<file path="config.mk">
export PLATFORM = ihp-sg13g2
export DESIGN_NAME = muldiv_unit
export DESIGN_NICKNAME = d
export VERILOG_FILES = /design/src/rtl/muldiv_pkg.sv /design/src/rtl/muldiv_step.sv /design/src/rtl/muldiv_unit.sv
export SDC_FILE = /design/constraint.sdc
export NUM_CORES = 1
export LEC_CHECK = 0
export ABC_AREA = 0
export CAP_MARGIN = 20
export CORE_MARGIN = 25
export CORE_UTILIZATION = 40
export DETAILED_ROUTE_END_ITERATION = 12
export DONT_BUFFER_PORTS = 1
export PLACE_DENSITY = 0.6
export SLEW_MARGIN = 10
export SYNTH_ARGS = -nofsm -noshare
export SYNTH_HDL_FRONTEND = slang
export SYNTH_SLANG_ARGS = --single-unit
</file>
<file path="constraint.sdc">
create_clock -name clk -period 4.05 [get_ports clk]
set_clock_uncertainty 0.05 [all_clocks]
set_input_delay 0.405 -clock clk [delete_from_list [all_inputs] [get_ports clk]]
set_output_delay 0.405 -clock clk [all_outputs]
set_load 0.005 [all_outputs]
</file>
<file path="src/rtl/muldiv_pkg.sv">
// Shared definitions for the iterative multiply/divide unit.
// Holds the op encodings, the FSM state type and small op-decoding helpers.
// No logic of its own; imported by muldiv_unit.
package muldiv_pkg;

  localparam logic [1:0] OP_MULT  = 2'd0;
  localparam logic [1:0] OP_MULTU = 2'd1;
  localparam logic [1:0] OP_DIV   = 2'd2;
  localparam logic [1:0] OP_DIVU  = 2'd3;

  typedef enum logic [1:0] {
    S_IDLE,
    S_RUN,
    S_FIX,
    S_DONE
  } state_t;

  // The encoding puts divide in bit 1 and "unsigned" in bit 0.
  function automatic logic op_is_div(input logic [1:0] op);
    return op[1];
  endfunction

  function automatic logic op_is_signed(input logic [1:0] op);
    return ~op[0];
  endfunction

endpackage

</file>
<file path="src/rtl/muldiv_step.sv">
// One radix-2 iteration: shift-add multiply or restoring shift-subtract divide.
// Ports: acc/q = high/low halves of the partial value, operand = multiplicand
// or divisor, div_mode selects divide; outputs next halves and the quotient bit.
module muldiv_step #(
  parameter int WIDTH = 32
) (
  input  logic [WIDTH-1:0] acc,
  input  logic [WIDTH-1:0] q,
  input  logic [WIDTH-1:0] operand,
  input  logic             div_mode,
  output logic [WIDTH-1:0] acc_next,
  output logic [WIDTH-1:0] q_next,
  output logic             q_bit
);

  logic [WIDTH:0] sum;
  logic [WIDTH:0] shifted;
  logic [WIDTH:0] diff;

  always_comb begin
    sum      = {1'b0, acc} + {1'b0, operand};
    shifted  = {acc, q[WIDTH-1]};
    diff     = shifted - {1'b0, operand};
    acc_next = acc;
    q_next   = q;
    q_bit    = 1'b0;
    if (div_mode) begin
      // The remainder stays below the divisor, so bit WIDTH of diff is a
      // clean borrow flag: set means the trial subtract must be undone.
      q_bit    = ~diff[WIDTH];
      acc_next = q_bit ? diff[WIDTH-1:0] : shifted[WIDTH-1:0];
      // Quotient bit is returned separately; the caller ORs it into bit 0.
      q_next   = {q[WIDTH-2:0], 1'b0};
    end else if (q[0]) begin
      {acc_next, q_next} = {sum, q[WIDTH-1:1]};
    end else begin
      {acc_next, q_next} = {1'b0, acc, q[WIDTH-1:1]};
    end
  end

endmodule

</file>
<file path="src/rtl/muldiv_unit.sv">
// Iterative MULT/MULTU/DIV/DIVU unit with architectural HI/LO registers.
// Ports: start/op/a/b launch an op; hi_we/lo_we/wdata are MTHI/MTLO;
// busy, done, div_by_zero report progress; hi/lo are the result registers.
module muldiv_unit
  import muldiv_pkg::*;
#(
  parameter  int WIDTH = 32,
  localparam int CNT_W = $clog2(WIDTH + 1)
) (
  input  logic             clk,
  input  logic             rst,
  input  logic             start,
  input  logic [1:0]       op,
  input  logic [WIDTH-1:0] a,
  input  logic [WIDTH-1:0] b,
  input  logic             hi_we,
  input  logic             lo_we,
  input  logic [WIDTH-1:0] wdata,
  output logic             busy,
  output logic             done,
  output logic             div_by_zero,
  output logic [WIDTH-1:0] hi,
  output logic [WIDTH-1:0] lo
);

  state_t           state;
  logic             div_r;
  logic             sign_a;
  logic             sign_b;
  logic             b_zero;
  logic [WIDTH-1:0] a_raw;
  logic [WIDTH-1:0] operand;
  logic [WIDTH-1:0] acc;
  logic [WIDTH-1:0] q;
  logic [CNT_W-1:0] cnt;

  logic             neg_a;
  logic             neg_b;
  logic [WIDTH-1:0] mag_a;
  logic [WIDTH-1:0] mag_b;
  logic [WIDTH-1:0] acc_next;
  logic [WIDTH-1:0] q_next;
  logic             q_bit;
  logic [WIDTH-1:0] res_hi;
  logic [WIDTH-1:0] res_lo;

  // The iteration runs on magnitudes; signs are reapplied in FIX.
  // Signed MIN has no positive twin, but its negation is the same bit
  // pattern, which read as unsigned is exactly the magnitude needed.
  always_comb begin
    neg_a = op_is_signed(op) & a[WIDTH-1];
    neg_b = op_is_signed(op) & b[WIDTH-1];
    mag_a = neg_a ? -a : a;
    mag_b = neg_b ? -b : b;
  end

  muldiv_step #(.WIDTH(WIDTH)) u_step (
    .acc      (acc),
    .q        (q),
    .operand  (operand),
    .div_mode (div_r),
    .acc_next (acc_next),
    .q_next   (q_next),
    .q_bit    (q_bit)
  );

  // Sign correction and the divide-by-zero override.
  // MIN / -1 needs no special case: the magnitude quotient 2^(WIDTH-1) is MIN.
  always_comb begin
    res_hi = acc;
    res_lo = q;
    if (!div_r) begin
      {res_hi, res_lo} = (sign_a ^ sign_b) ? -{acc, q} : {acc, q};
    end else if (b_zero) begin
      res_hi = a_raw;
      res_lo = '1;
    end else begin
      res_lo = (sign_a ^ sign_b) ? -q : q;
      res_hi = sign_a ? -acc : acc;
    end
  end

  always_ff @(posedge clk or posedge rst) begin
    if (rst) begin
      state       <= S_IDLE;
      busy        <= 1'b0;
      done        <= 1'b0;
      div_by_zero <= 1'b0;
      hi          <= '0;
      lo          <= '0;
      div_r       <= 1'b0;
      sign_a      <= 1'b0;
      sign_b      <= 1'b0;
      b_zero      <= 1'b0;
      a_raw       <= '0;
      operand     <= '0;
      acc         <= '0;
      q           <= '0;
      cnt         <= '0;
    end else begin
      done        <= 1'b0;
      div_by_zero <= 1'b0;
      case (state)
        S_IDLE, S_DONE: begin
          if (hi_we) hi <= wdata;
          if (lo_we) lo <= wdata;
          if (start) begin
            div_r   <= op_is_div(op);
            sign_a  <= neg_a;
            sign_b  <= neg_b;
            b_zero  <= (b == '0);
            a_raw   <= a;
            // Multiply: operand = multiplicand, q = multiplier.
            // Divide:   operand = divisor,      q = dividend.
            operand <= op_is_div(op) ? mag_b : mag_a;
            q       <= op_is_div(op) ? mag_a : mag_b;
            acc     <= '0;
            cnt     <= '0;
            busy    <= 1'b1;
            state   <= S_RUN;
          end else begin
            state <= S_IDLE;
          end
        end
        S_RUN: begin
          acc <= acc_next;
          q   <= q_next | {{(WIDTH-1){1'b0}}, q_bit};
          cnt <= cnt + CNT_W'(1);
          if (cnt == CNT_W'(WIDTH - 1)) state <= S_FIX;
        end
        S_FIX: begin
          hi          <= res_hi;
          lo          <= res_lo;
          done        <= 1'b1;
          div_by_zero <= div_r & b_zero;
          busy        <= 1'b0;
          state       <= S_DONE;
        end
        default: state <= S_IDLE;
      endcase
    end
  end

endmodule

</file>
==> results of run 1 <==
worst max-delay path, stage by stage (launching register included):
cell      delay, ns
dfrbpq_1       0.22
or4_1          0.27
nor4_2         0.20
nand3b_1       0.24
nor3_2         0.16
nand3b_1       0.29
nor4_2         0.23
nand3_1        0.27
nor3_2         0.28
nor2_1         0.25
nand2_1        0.08
o21ai_1        0.06
nor3_1         0.26
a21oi_1        0.09
o21ai_1        0.10
per-layer routing:
metal   vias up  global-route usage, %
Metal1     8418                      -
Metal2     8420                  24.48
Metal3      645                  16.63
Metal4       13                 0.3745
Metal5        -                      0
cells in the final DEF, fill, tap and decap left out, types with 62 or more instances in the layout:
master / n
inv_1: 103
buf_1: 230
a21oi_1: 176
o21ai_1: 270
a221oi_1: 76
a22oi_1: 73
dfrbpq_1: 207
xnor2_1: 176
xor2_1: 72
nor2_1: 176
nand2b_1: 63
nor3_1: 62
nand2_1: 306
synth_stat cells, types with 14 or more instances:
cell type | count | share of area, %
nand2_1 | 306 | 6.8
o21ai_1 | 270 | 7.5
dfrbpq_1 | 207 | 31
buf_1 | 196 | 4.4
a21oi_1 | 176 | 4.9
nor2_1 | 176 | 3.9
xnor2_1 | 176 | 7.9
inv_1 | 103 | 1.7
a221oi_1 | 76 | 3.4
a22oi_1 | 73 | 2.4
xor2_1 | 72 | 3.2
buf_2 | 66 | 1.8
nand2b_1 | 63 | 1.8
nor3_1 | 62 | 1.7
mux2_1 | 58 | 3.2
a21o_1 | 55 | 2.2
nand3_1 | 55 | 1.5
nor2b_1 | 55 | 1.5
or2_1 | 29 | 0.81
nand4_1 | 25 | 0.84
buf_4 | 24 | 1.1
nor4_1 | 23 | 0.77
and2_1 | 22 | 0.61
nand3b_1 | 14 | 0.55
through the flow:
stage | hold WS [ns] | setup slack (ns)
global route | 0.1580 | 0.6134
detailed placement | 0.2395 | 0.9085
floorplan | 0.2104 | 1.607
finish | 0.2152 | 0.8633
global placement | 0.2389 | 1.028
CTS | 0.1622 | 0.8956
kinds of logic after synthesis:
group	count (synthesis)	synth area share, %
AND/OR/NAND/NOR	888	23.72
AO/OA/AOI/OAI	650	20.45
buffers and inverters	407	10.20
XOR/XNOR	248	11.09
flip-flops	207	31.23
multiplexers	59	3.303
state kept, by name, summed over array words and instances (netlist names), 2 cells and up:
name / count
cnt: 6
acc: 32
a_raw: 32
operand: 32
lo: 32
state: 2
q: 32
hi: 32
report_power, final:
| group | total (mW) | internal (mW) | switching (mW) |
|---|---|---|---|
| Combinational | 6.04 | 2.46 | 3.58 |
| Sequential | 4.91 | 4.14 | 0.769 |
| Clock | 1.86 | 1.19 | 0.668 |
cell type report:
cell class,count,area (um2)
Fill cell,5050,46460
Clock inverter,1,5.443
Clock buffer,33,1497
Inverter,107,591.5
Multi-Input combinational cell,1845,19020
Sequential cell,207,10140
Timing Repair Buffer,238,1773
final timing paths:
kind	to	cells after the start
max reg2reg	hi[0]	14
min	a_raw[18]	1
min reg2reg	a_raw[5]	2
min in group asynchronous	q[5]	1
max in group asynchronous	operand[19]	5
max	hi[0]	14
==> metrics.md, run 1 <==
| Metric | Value |
|---|---|
| Initial Utilization | `between 40% and 50%` |
| Drt first pass iters | `5` |
| Placed Instances | `approximately 2400` |
| Die X | `334.9 um` |
| Worst min-delay path class | `in2reg` |
| Total chip power | `12.80 mW` |
| Unique masters post-synth | `39` |
| Register area share after synthesis | `31.23%` |
| Synth Warn # | `1` |
| Residual DRC count | `0` |
| CP endpoint kind | `register` |
| CTS Buf Count | `31` |
| Pwr/cell area | `roughly 390 nW/um2` |
| Routed len/inst | `36.75 um` |
| # IOs | `170` |
| Die area | `112200 um2` |
| Mapped cell area | `32470 um2` |
| Worst EP required | `4.13 ns` |
| MaxCap Viol Count | `0` |
| N_taps | `0` |
| Cell Count, Final, Fillers Out | `2431` |
| First-pass GRT wire length | `131.2 mm` |
| Fin area | `between 30000 and 40000 um2` |
| Antenna violations before repair | `0` |
| Ratio of cells with drive above 1 in the final layout | `3.332%` |
| Status | `complete, no violations` |
| Worst-margin pin slew | `0.4859 ns` |
| Hold Vio Cnt, Final | `0` |
| Clock root cell | `buf_16` |
| Routed WL | `89.35 mm` |
| Setup TNS | `0 ns` |
| Resized cells post-CTS | `0` |
| CP Max Fanout | `7` |
| Routed length on Metal4 | `between 4 and 5 mm` |
| Post-synth net total | `2562` |
| Tot GR Track Use | `10.17%` |
| Number of global-route vias before repair | `roughly 17000` |
| DR iter-0 viols | `1481` |
| WS Path Type | `reg2reg` |
| Metal2 Routed Length | `43.48 mm` |
| Worst EP arrival | `3.26 ns` |
| Final #Nets | `2533` |
| Top routing layer in use | `Metal5` |
| Port buffer count | `0` |
| Slew HR | `80.62%` |
| Final setup viols | `0` |
| Via density | `slightly above 7` |
| Final period util | `a little under 80%` |
| CORE AREA | `just under 80000 um2` |
| Flops & latches, synth | `207` |
| Metal3 Routed Length | `between 40 and 50 mm` |
| Setup bufs post-CTS | `0` |
| Min cycle time layout | `roughly 3.2 ns` |
| Leak | `3039 nW` |
| Top_reg_cell synth | `dfrbpq_1` |
| Routed via count | `17500` |
| DP Area | `31520 um2` |
| CP Launch Point | `q[1]` |
| Num rows | `74` |
| Die Height | `334.9 um` |
| Largest net degree at the start of global routing | `slightly below 80` |
| H-tree depth | `2` |
| Clock latency on the worst-skew pair | `0.27 ns` |
| DP HPWL | `73.95 mm` |
| Worst reg2reg path startpoint | `q[1]` |
| CTS tree | `done` |
| Max Slew Vio Count | `0` |
| VDD IR max | `15.19 mV` |
| Worst-path clk slew | `0.03 ns` |
| Avg Cell Area, Syn | `around 13 um2` |
| Max clock buf depth | `3` |
| Final core area utilization | `41.55%` |
| Ant. Diodes | `0` |
| Crit start category | `register` |
| Synthesized instance count | `2459` |
| RD Place Congestion | `0.5782` |
| Area grow syn2layout | `1.710%` |
| HP Start | `a[18]` |
| Routed Antenna Nets | `0` |
| R2R Setup Slk | `0.86 ns` |
| Gr ovfl total | `0` |
| RSZ-0062 raised after global routing | `false` |
| TritonCTS Sinks | `a little over 200` |
| Max-fanout violation count | `0` |
| CTS Hold Bufs | `0` |
| FMAX | `between 300 and 400 MHz` |
Note: power is estimated with default switching activity, not from simulation.
==> inputs of run 2 (changes only) <==
--- a/config.mk
+++ b/config.mk
@@ -11,7 +11,7 @@
 export CORE_UTILIZATION = 40
 export DETAILED_ROUTE_END_ITERATION = 12
 export DONT_BUFFER_PORTS = 1
-export PLACE_DENSITY = 0.6
+export PLACE_DENSITY = 0.58
 export SLEW_MARGIN = 10
 export SYNTH_ARGS = -nofsm -noshare
 export SYNTH_HDL_FRONTEND = slang
==> constraint.sdc (replaced) <==
create_clock -name clk -period 3.13 [get_ports clk]
set_clock_uncertainty 0.05 [all_clocks]
set_input_delay 0.313 -clock clk [delete_from_list [all_inputs] [get_ports clk]]
set_output_delay 0.313 -clock clk [all_outputs]
set_load 0.005 [all_outputs]
==> run 2 against run 1 <==
Compared with the run above:
- die area stayed put
- critical path type unchanged
- largest power group unchanged
- worst hold slack worse by 0.087 ns
- cell count is 1.4% higher
- sequential power is 30% higher
- non-clock buffer count is 34 higher
- worst setup slack worse by 0.63 ns
- total power is 30% higher
- register-to-register slack worse by 0.63 ns
- highest routed layer unchanged
- maximum frequency is 10% higher
- critical endpoint is now acc[28]
==> metrics.md, run 2 (synthesis results as in run 1) <==
| Metric | Value |
|---|---|
| RSZ-0062 raised after global routing | `false` |
| Port buffer count | `0` |
| Die Height | `334.9 um` |
| MaxCap Viol Count | `0` |
| CP Max Fanout | `6` |
| R2R Setup Slk | `0.23 ns` |
| Largest delay share family, worst path | `compound AO/OA/AOI/OAI gates` |
| Tot GR Track Use | `about a tenth` |
| CP endpoint kind | `register` |
| N_taps | `0` |
| Worst EP required | `between 3 and 4 ns` |
| Leak | `3024 nW` |
| Status | `complete, no violations` |
| Max-fanout violation count | `0` |
| Worst EP arrival | `approximately 3.0 ns` |
| Setup bufs post-CTS | `0` |
| CORE AREA | `~79000 um2` |
| Gr ovfl total | `0` |
| TritonCTS Sinks | `207` |
| Number of global-route vias before repair | `about 17000` |
| Clock latency on the worst-skew pair | `0.27 ns` |
| Hold Vio Cnt, Final | `0` |
| Slowest cell on the critical path | `a22oi_1` |
| Clock root cell | `buf_16` |
| Setup TNS | `0 ns` |
| WS Path Type | `reg2reg` |
| Slew HR | `77.66%` |
| VDD IR max | `11.95 mV` |
| Drt first pass iters | `5` |
| Routed len/inst | `36.91 um` |
| Via density | `between 7 and 8` |
| Sequential cell area | `10140 um2` |
| Residual DRC count | `0` |
| Critical-path cell list | `buf_1 -> a22oi_1 -> nor4_2 -> or2_1 -> a21o_1 -> o21ai_1 -> a22oi_1 -> nor4_1 -> nor4_2 -> nand3b_1 -> o21ai_1 -> xor2_1 -> a21oi_1 -> o21ai_1 -> nand4_1` |
| Crit start category | `register` |
| Ratio of cells with drive above 1 in the final layout | `3.367%` |
| Worst-margin pin slew | `about 0.56 ns` |
| Commonest non-fill, non-tap cell in the layout | `nand2_1` |
| CTS Buf Count | `31` |
| Max Slew Vio Count | `0` |
| Worst reg2reg path startpoint | `acc[1]` |
| Worst min-delay path class | `in2reg` |
| Slowest Stage Delay on Critical Path | `0.26 ns` |
| RD Place Congestion | `between 0.5 and 0.6` |
| Max clock buf depth | `3` |
| CTS tree | `done` |
| Final #Nets | `between 2000 and 3000` |
| Die X | `334.9 um` |
| Min cycle time layout | `2.897 ns` |
| Final core area utilization | `41.84%` |
| FMAX | `345.2 MHz` |
| Most used cell, CP | `o21ai_1` |
| Initial Utilization | `40.85%` |
| Pwr/cell area | `501.1 nW/um2` |
| Final setup viols | `0` |
| Worst-path clk slew | `0.03 ns` |
| Antenna violations before repair | `0` |
| Hold path endpoint | `a_raw[22]` |
| Largest net degree at the start of global routing | `79` |
| Routed Antenna Nets | `0` |
| DR iter-0 viols | `1377` |
| Worst-case reg-to-reg path depth | `15` |
| Multi-input gate area | `19020 um2` |
| Most frequent cells in the layout | `nand2_1, o21ai_1, buf_1` |
| Area grow syn2layout | `2.437%` |
| Final period util | `92.56%` |
| Worst path bufs/invs | `1` |
| Layout filler cell count | `just over 5000` |
| Resized cells post-CTS | `0` |
| CTS Hold Bufs | `0` |
| Die area | `roughly 110000 um2` |
| Ant. Diodes | `0` |
| First-pass GRT wire length | `132.2 mm` |
| # IOs | `170` |
| DP HPWL | `75.51 mm` |
| Num rows | `74` |
| Levels on crit path | `15` |
| Routed WL | `90.99 mm` |
| HP Start | `a[22]` |
| CP Launch Point | `acc[1]` |
| Hold path cells | `1` |
| H-tree depth | `2` |
| Routed via count | `approximately 18000` |
| RR Endpoint | `acc[28]` |
==> run 2: per-stage QoR <==
step	worst slack, ns	hold slack [ns]	cell area [um2]	instances	power (mW)
floorplan	0.7741	0.2104	32470	2459	12.28
global placement	0.2701	0.2353	31750	2430	14.04
detailed placement	0.2120	0.2424	31750	2430	14.17
CTS	0.2519	0.08521	33250	2464	16.57
global route	0.02577	0.08267	33260	2465	17.72
finish	0.2328	0.1279	33260	2465	16.67
==> run 2: worst register-to-register path: cells and delay by family (launching register included) <==
family | cells | stage delay, ns
flip-flops | 1 | 0.24
buffers and inverters | 1 | 0.19
XOR/XNOR | 1 | 0.15
AO/OA/AOI/OAI | 7 | 1.13
AND/OR/NAND/NOR | 6 | 1.01
==> run 2: how the worst max path moves through the flow <==
stage                    to  slack (ns)
floorplan             hi[4]        0.77
global placement      q[31]        0.27
detailed placement    q[31]        0.21
CTS                    q[0]        0.25
global route           q[0]        0.03
finish              acc[28]        0.23
==> run 2: layer usage <==
layer / part of all wire (%) / wire (um) / global-route usage (%)
Metal2: 49 / 44540 / 24.80
Metal3: 46 / 41640 / 16.95
Metal4: 5.3 / 4800 / 0.3442
Metal5: 0.0077 / 7 / 0
==> run 2: cell type report <==
| cell class | instances | area share (%) |
|---|---|---|
| Multi-Input combinational cell | 1845 | 57.18 |
| Timing Repair Buffer | 272 | 6.039 |
| Clock inverter | 1 | 0.01637 |
| Sequential cell | 207 | 30.49 |
| Inverter | 107 | 1.778 |
| Clock buffer | 33 | 4.501 |
==> run 2: where the power goes <==
| group | switching (mW) | internal, mW |
|---|---|---|
| registers | 1.01 | 5.35 |
| clock network | 0.862 | 1.53 |
| logic | 4.69 | 3.22 |
| total | 6.56 | 10.1 |
==> inputs of run 3 (changes only) <==
--- a/config.mk
+++ b/config.mk
@@ -7,7 +7,7 @@
 export LEC_CHECK = 0
 export ABC_AREA = 0
 export CAP_MARGIN = 20
-export CORE_MARGIN = 25
+export CORE_MARGIN = 20
 export CORE_UTILIZATION = 40
 export DETAILED_ROUTE_END_ITERATION = 12
 export DONT_BUFFER_PORTS = 1
==> run 3 against run 2 <==
Compared with the run above:
- worst hold slack gained 0.0069 ns
- cell count about the same
- critical path type unchanged
- highest routed layer unchanged
- largest cell class unchanged
- worst setup slack got worse by 0.0087 ns
==> metrics.md, run 3 (synthesis results as in run 1) <==
| Metric | Value |
|---|---|
| Status | `complete, no violations` |
| Clock root cell | `buf_16` |
| DR iter-0 viols | `1319` |
| RD Place Congestion | `0.5895` |
| Antenna violations before repair | `0` |
| VDD IR max | `about 9.5 mV` |
| Slowest cell on the critical path | `or3_1` |
| Worst-path clk slew | `0.03 ns` |
| Routed WL | `90.00 mm` |
| Final period util | `92.84%` |
| Worst-case reg-to-reg path depth | `14` |
| Hold path cells | `1` |
| Routed length on Metal4 | `5.122 mm` |
| Sequential cell area | `10140 um2` |
| Worst EP required | `about 3.2 ns` |
| Max-fanout violation count | `0` |
| Final setup viols | `0` |
| Ant. Diodes | `0` |
| Min cycle time layout | `2.906 ns` |
| DP Area | `31740 um2` |
| Leak | `3039 nW` |
| Max Slew Vio Count | `0` |
| Commonest non-fill, non-tap cell in the layout | `nand2_1` |
| Via density | `7.137` |
| Layout filler cell count | `around 5000` |
| Fin area | `33270 um2` |
| Pwr/cell area | `~500 nW/um2` |
| Most frequent cells in the layout | `nand2_1, o21ai_1, buf_1` |
| Slowest Stage Delay on Critical Path | `0.31 ns` |
| CTS Hold Bufs | `0` |
| Worst-margin pin slew | `about 0.59 ns` |
| Routed via count | `17580` |
| Largest net degree at the start of global routing | `79` |
| CP endpoint kind | `register` |
| Ratio of cells with drive above 1 in the final layout | `under 10%` |
| Tot GR Track Use | `10.78%` |
| WHS | `0.1348 ns` |
| Total chip power | `16.63 mW` |
| Number of global-route vias before repair | `17140` |
| WS Path Type | `reg2reg` |
| Area grow syn2layout | `2.470%` |
| Residual DRC count | `0` |
| Routed Antenna Nets | `0` |
| Max clock buf depth | `3` |
| Metal3 Routed Length | `40.96 mm` |
| CTS Buf Count | `31` |
| Die Height | `324.9 um` |
| Hold Vio Cnt, Final | `0` |
| Port buffer count | `0` |
| Worst EP arrival | `2.96 ns` |
| CP Max Fanout | `8` |
| Multi-input gate area | `19020 um2` |
| CORE AREA | `79620 um2` |
| Die X | `324.9 um` |
| Clock latency on the worst-skew pair | `0.26 ns` |
| Setup TNS | `0 ns` |
| DP HPWL | `roughly 74 mm` |
| Die area | `about 110000 um2` |
| N_taps | `0` |
| FMAX | `approximately 340 MHz` |
| Crit start category | `register` |
| RSZ-0062 raised after global routing | `false` |
| Initial Utilization | `40.78%` |
| MaxCap Viol Count | `0` |
| H-tree depth | `2` |
| # IOs | `170` |
| Metal2 Routed Length | `approximately 44 mm` |
| Drt first pass iters | `4` |
| Gr ovfl total | `0` |
| Final #Nets | `2565` |
| Critical-path cell list | `or4_1 -> nor4_2 -> nand3b_1 -> nor3_2 -> nand3b_1 -> buf_4 -> nor4_2 -> nand3_1 -> or3_1 -> buf_1 -> buf_1 -> o21ai_1 -> xnor2_1 -> a221oi_1` |
| CTS tree | `done` |
| First-pass GRT wire length | `130.9 mm` |
| Worst min-delay path class | `in2reg` |
| TritonCTS Sinks | `207` |
| Slew HR | `76.50%` |
| Routed len/inst | `about 37 um` |
| Num rows | `74` |
## run 3: worst paths after layout
kind                       startpoint         to  slack, ns
max                              q[2]     hi[11]       0.22
max reg2reg                      q[2]     hi[11]       0.22
min                             a[22]  a_raw[22]       0.13
min in group asynchronous         rst      hi[5]       0.25
max in group asynchronous         rst     hi[16]       1.76
min reg2reg                  a_raw[5]   a_raw[5]       0.24
## run 3: through the flow
stage / utilization, % / setup slack (ns) / cells
floorplan: - / 0.7741 / 2459
global placement: 39.87 / 0.2131 / 2427
CTS: 41.75 / 0.1657 / 2461
global route: 41.79 / 0.02177 / 2463
finish: 41.79 / 0.2241 / 2463
detailed placement: 39.87 / 0.1769 / 2427
## run 3: area by class of cell
class                   instances  share of cell area (%)
multi-input cells            1845                   57.17
flip-flops and latches        207                   30.48
repair buffers                270                   6.059
clock buffers                  33                   4.499
inverters                     107                   1.778
clock inverters                 1                 0.01636
## run 3: worst max-delay path, delay by kind of cell, from the launching register on
family	cells	cell delay [ns]
AND/OR/NAND/NOR	8	1.64
buffers and inverters	3	0.41
AO/OA/AOI/OAI	2	0.32
flip-flops	1	0.23
XOR/XNOR	1	0.09
## run 3: repair_timing
action	in CTS	in global routing
gates resized for setup	0	1
endpoints found under the setup margin	0	13
setup buffers	0	2
endpoints found under the hold margin	0	0
## run 3: per-layer routing
metal / track usage [%] / part of all wire (%) / vias to the layer above
Metal1: - / - / 8484
Metal2: 26.06 / 49 / 8402
Metal3: 17.62 / 46 / 682
Metal4: 0.2689 / 5.7 / 11
Metal5: 0 / 0.097 / -
## run 3: power by group
group | switching, mW | internal (mW)
Clock | 0.861 | 1.53
Sequential | 1.01 | 5.35
Combinational | 4.67 | 3.20
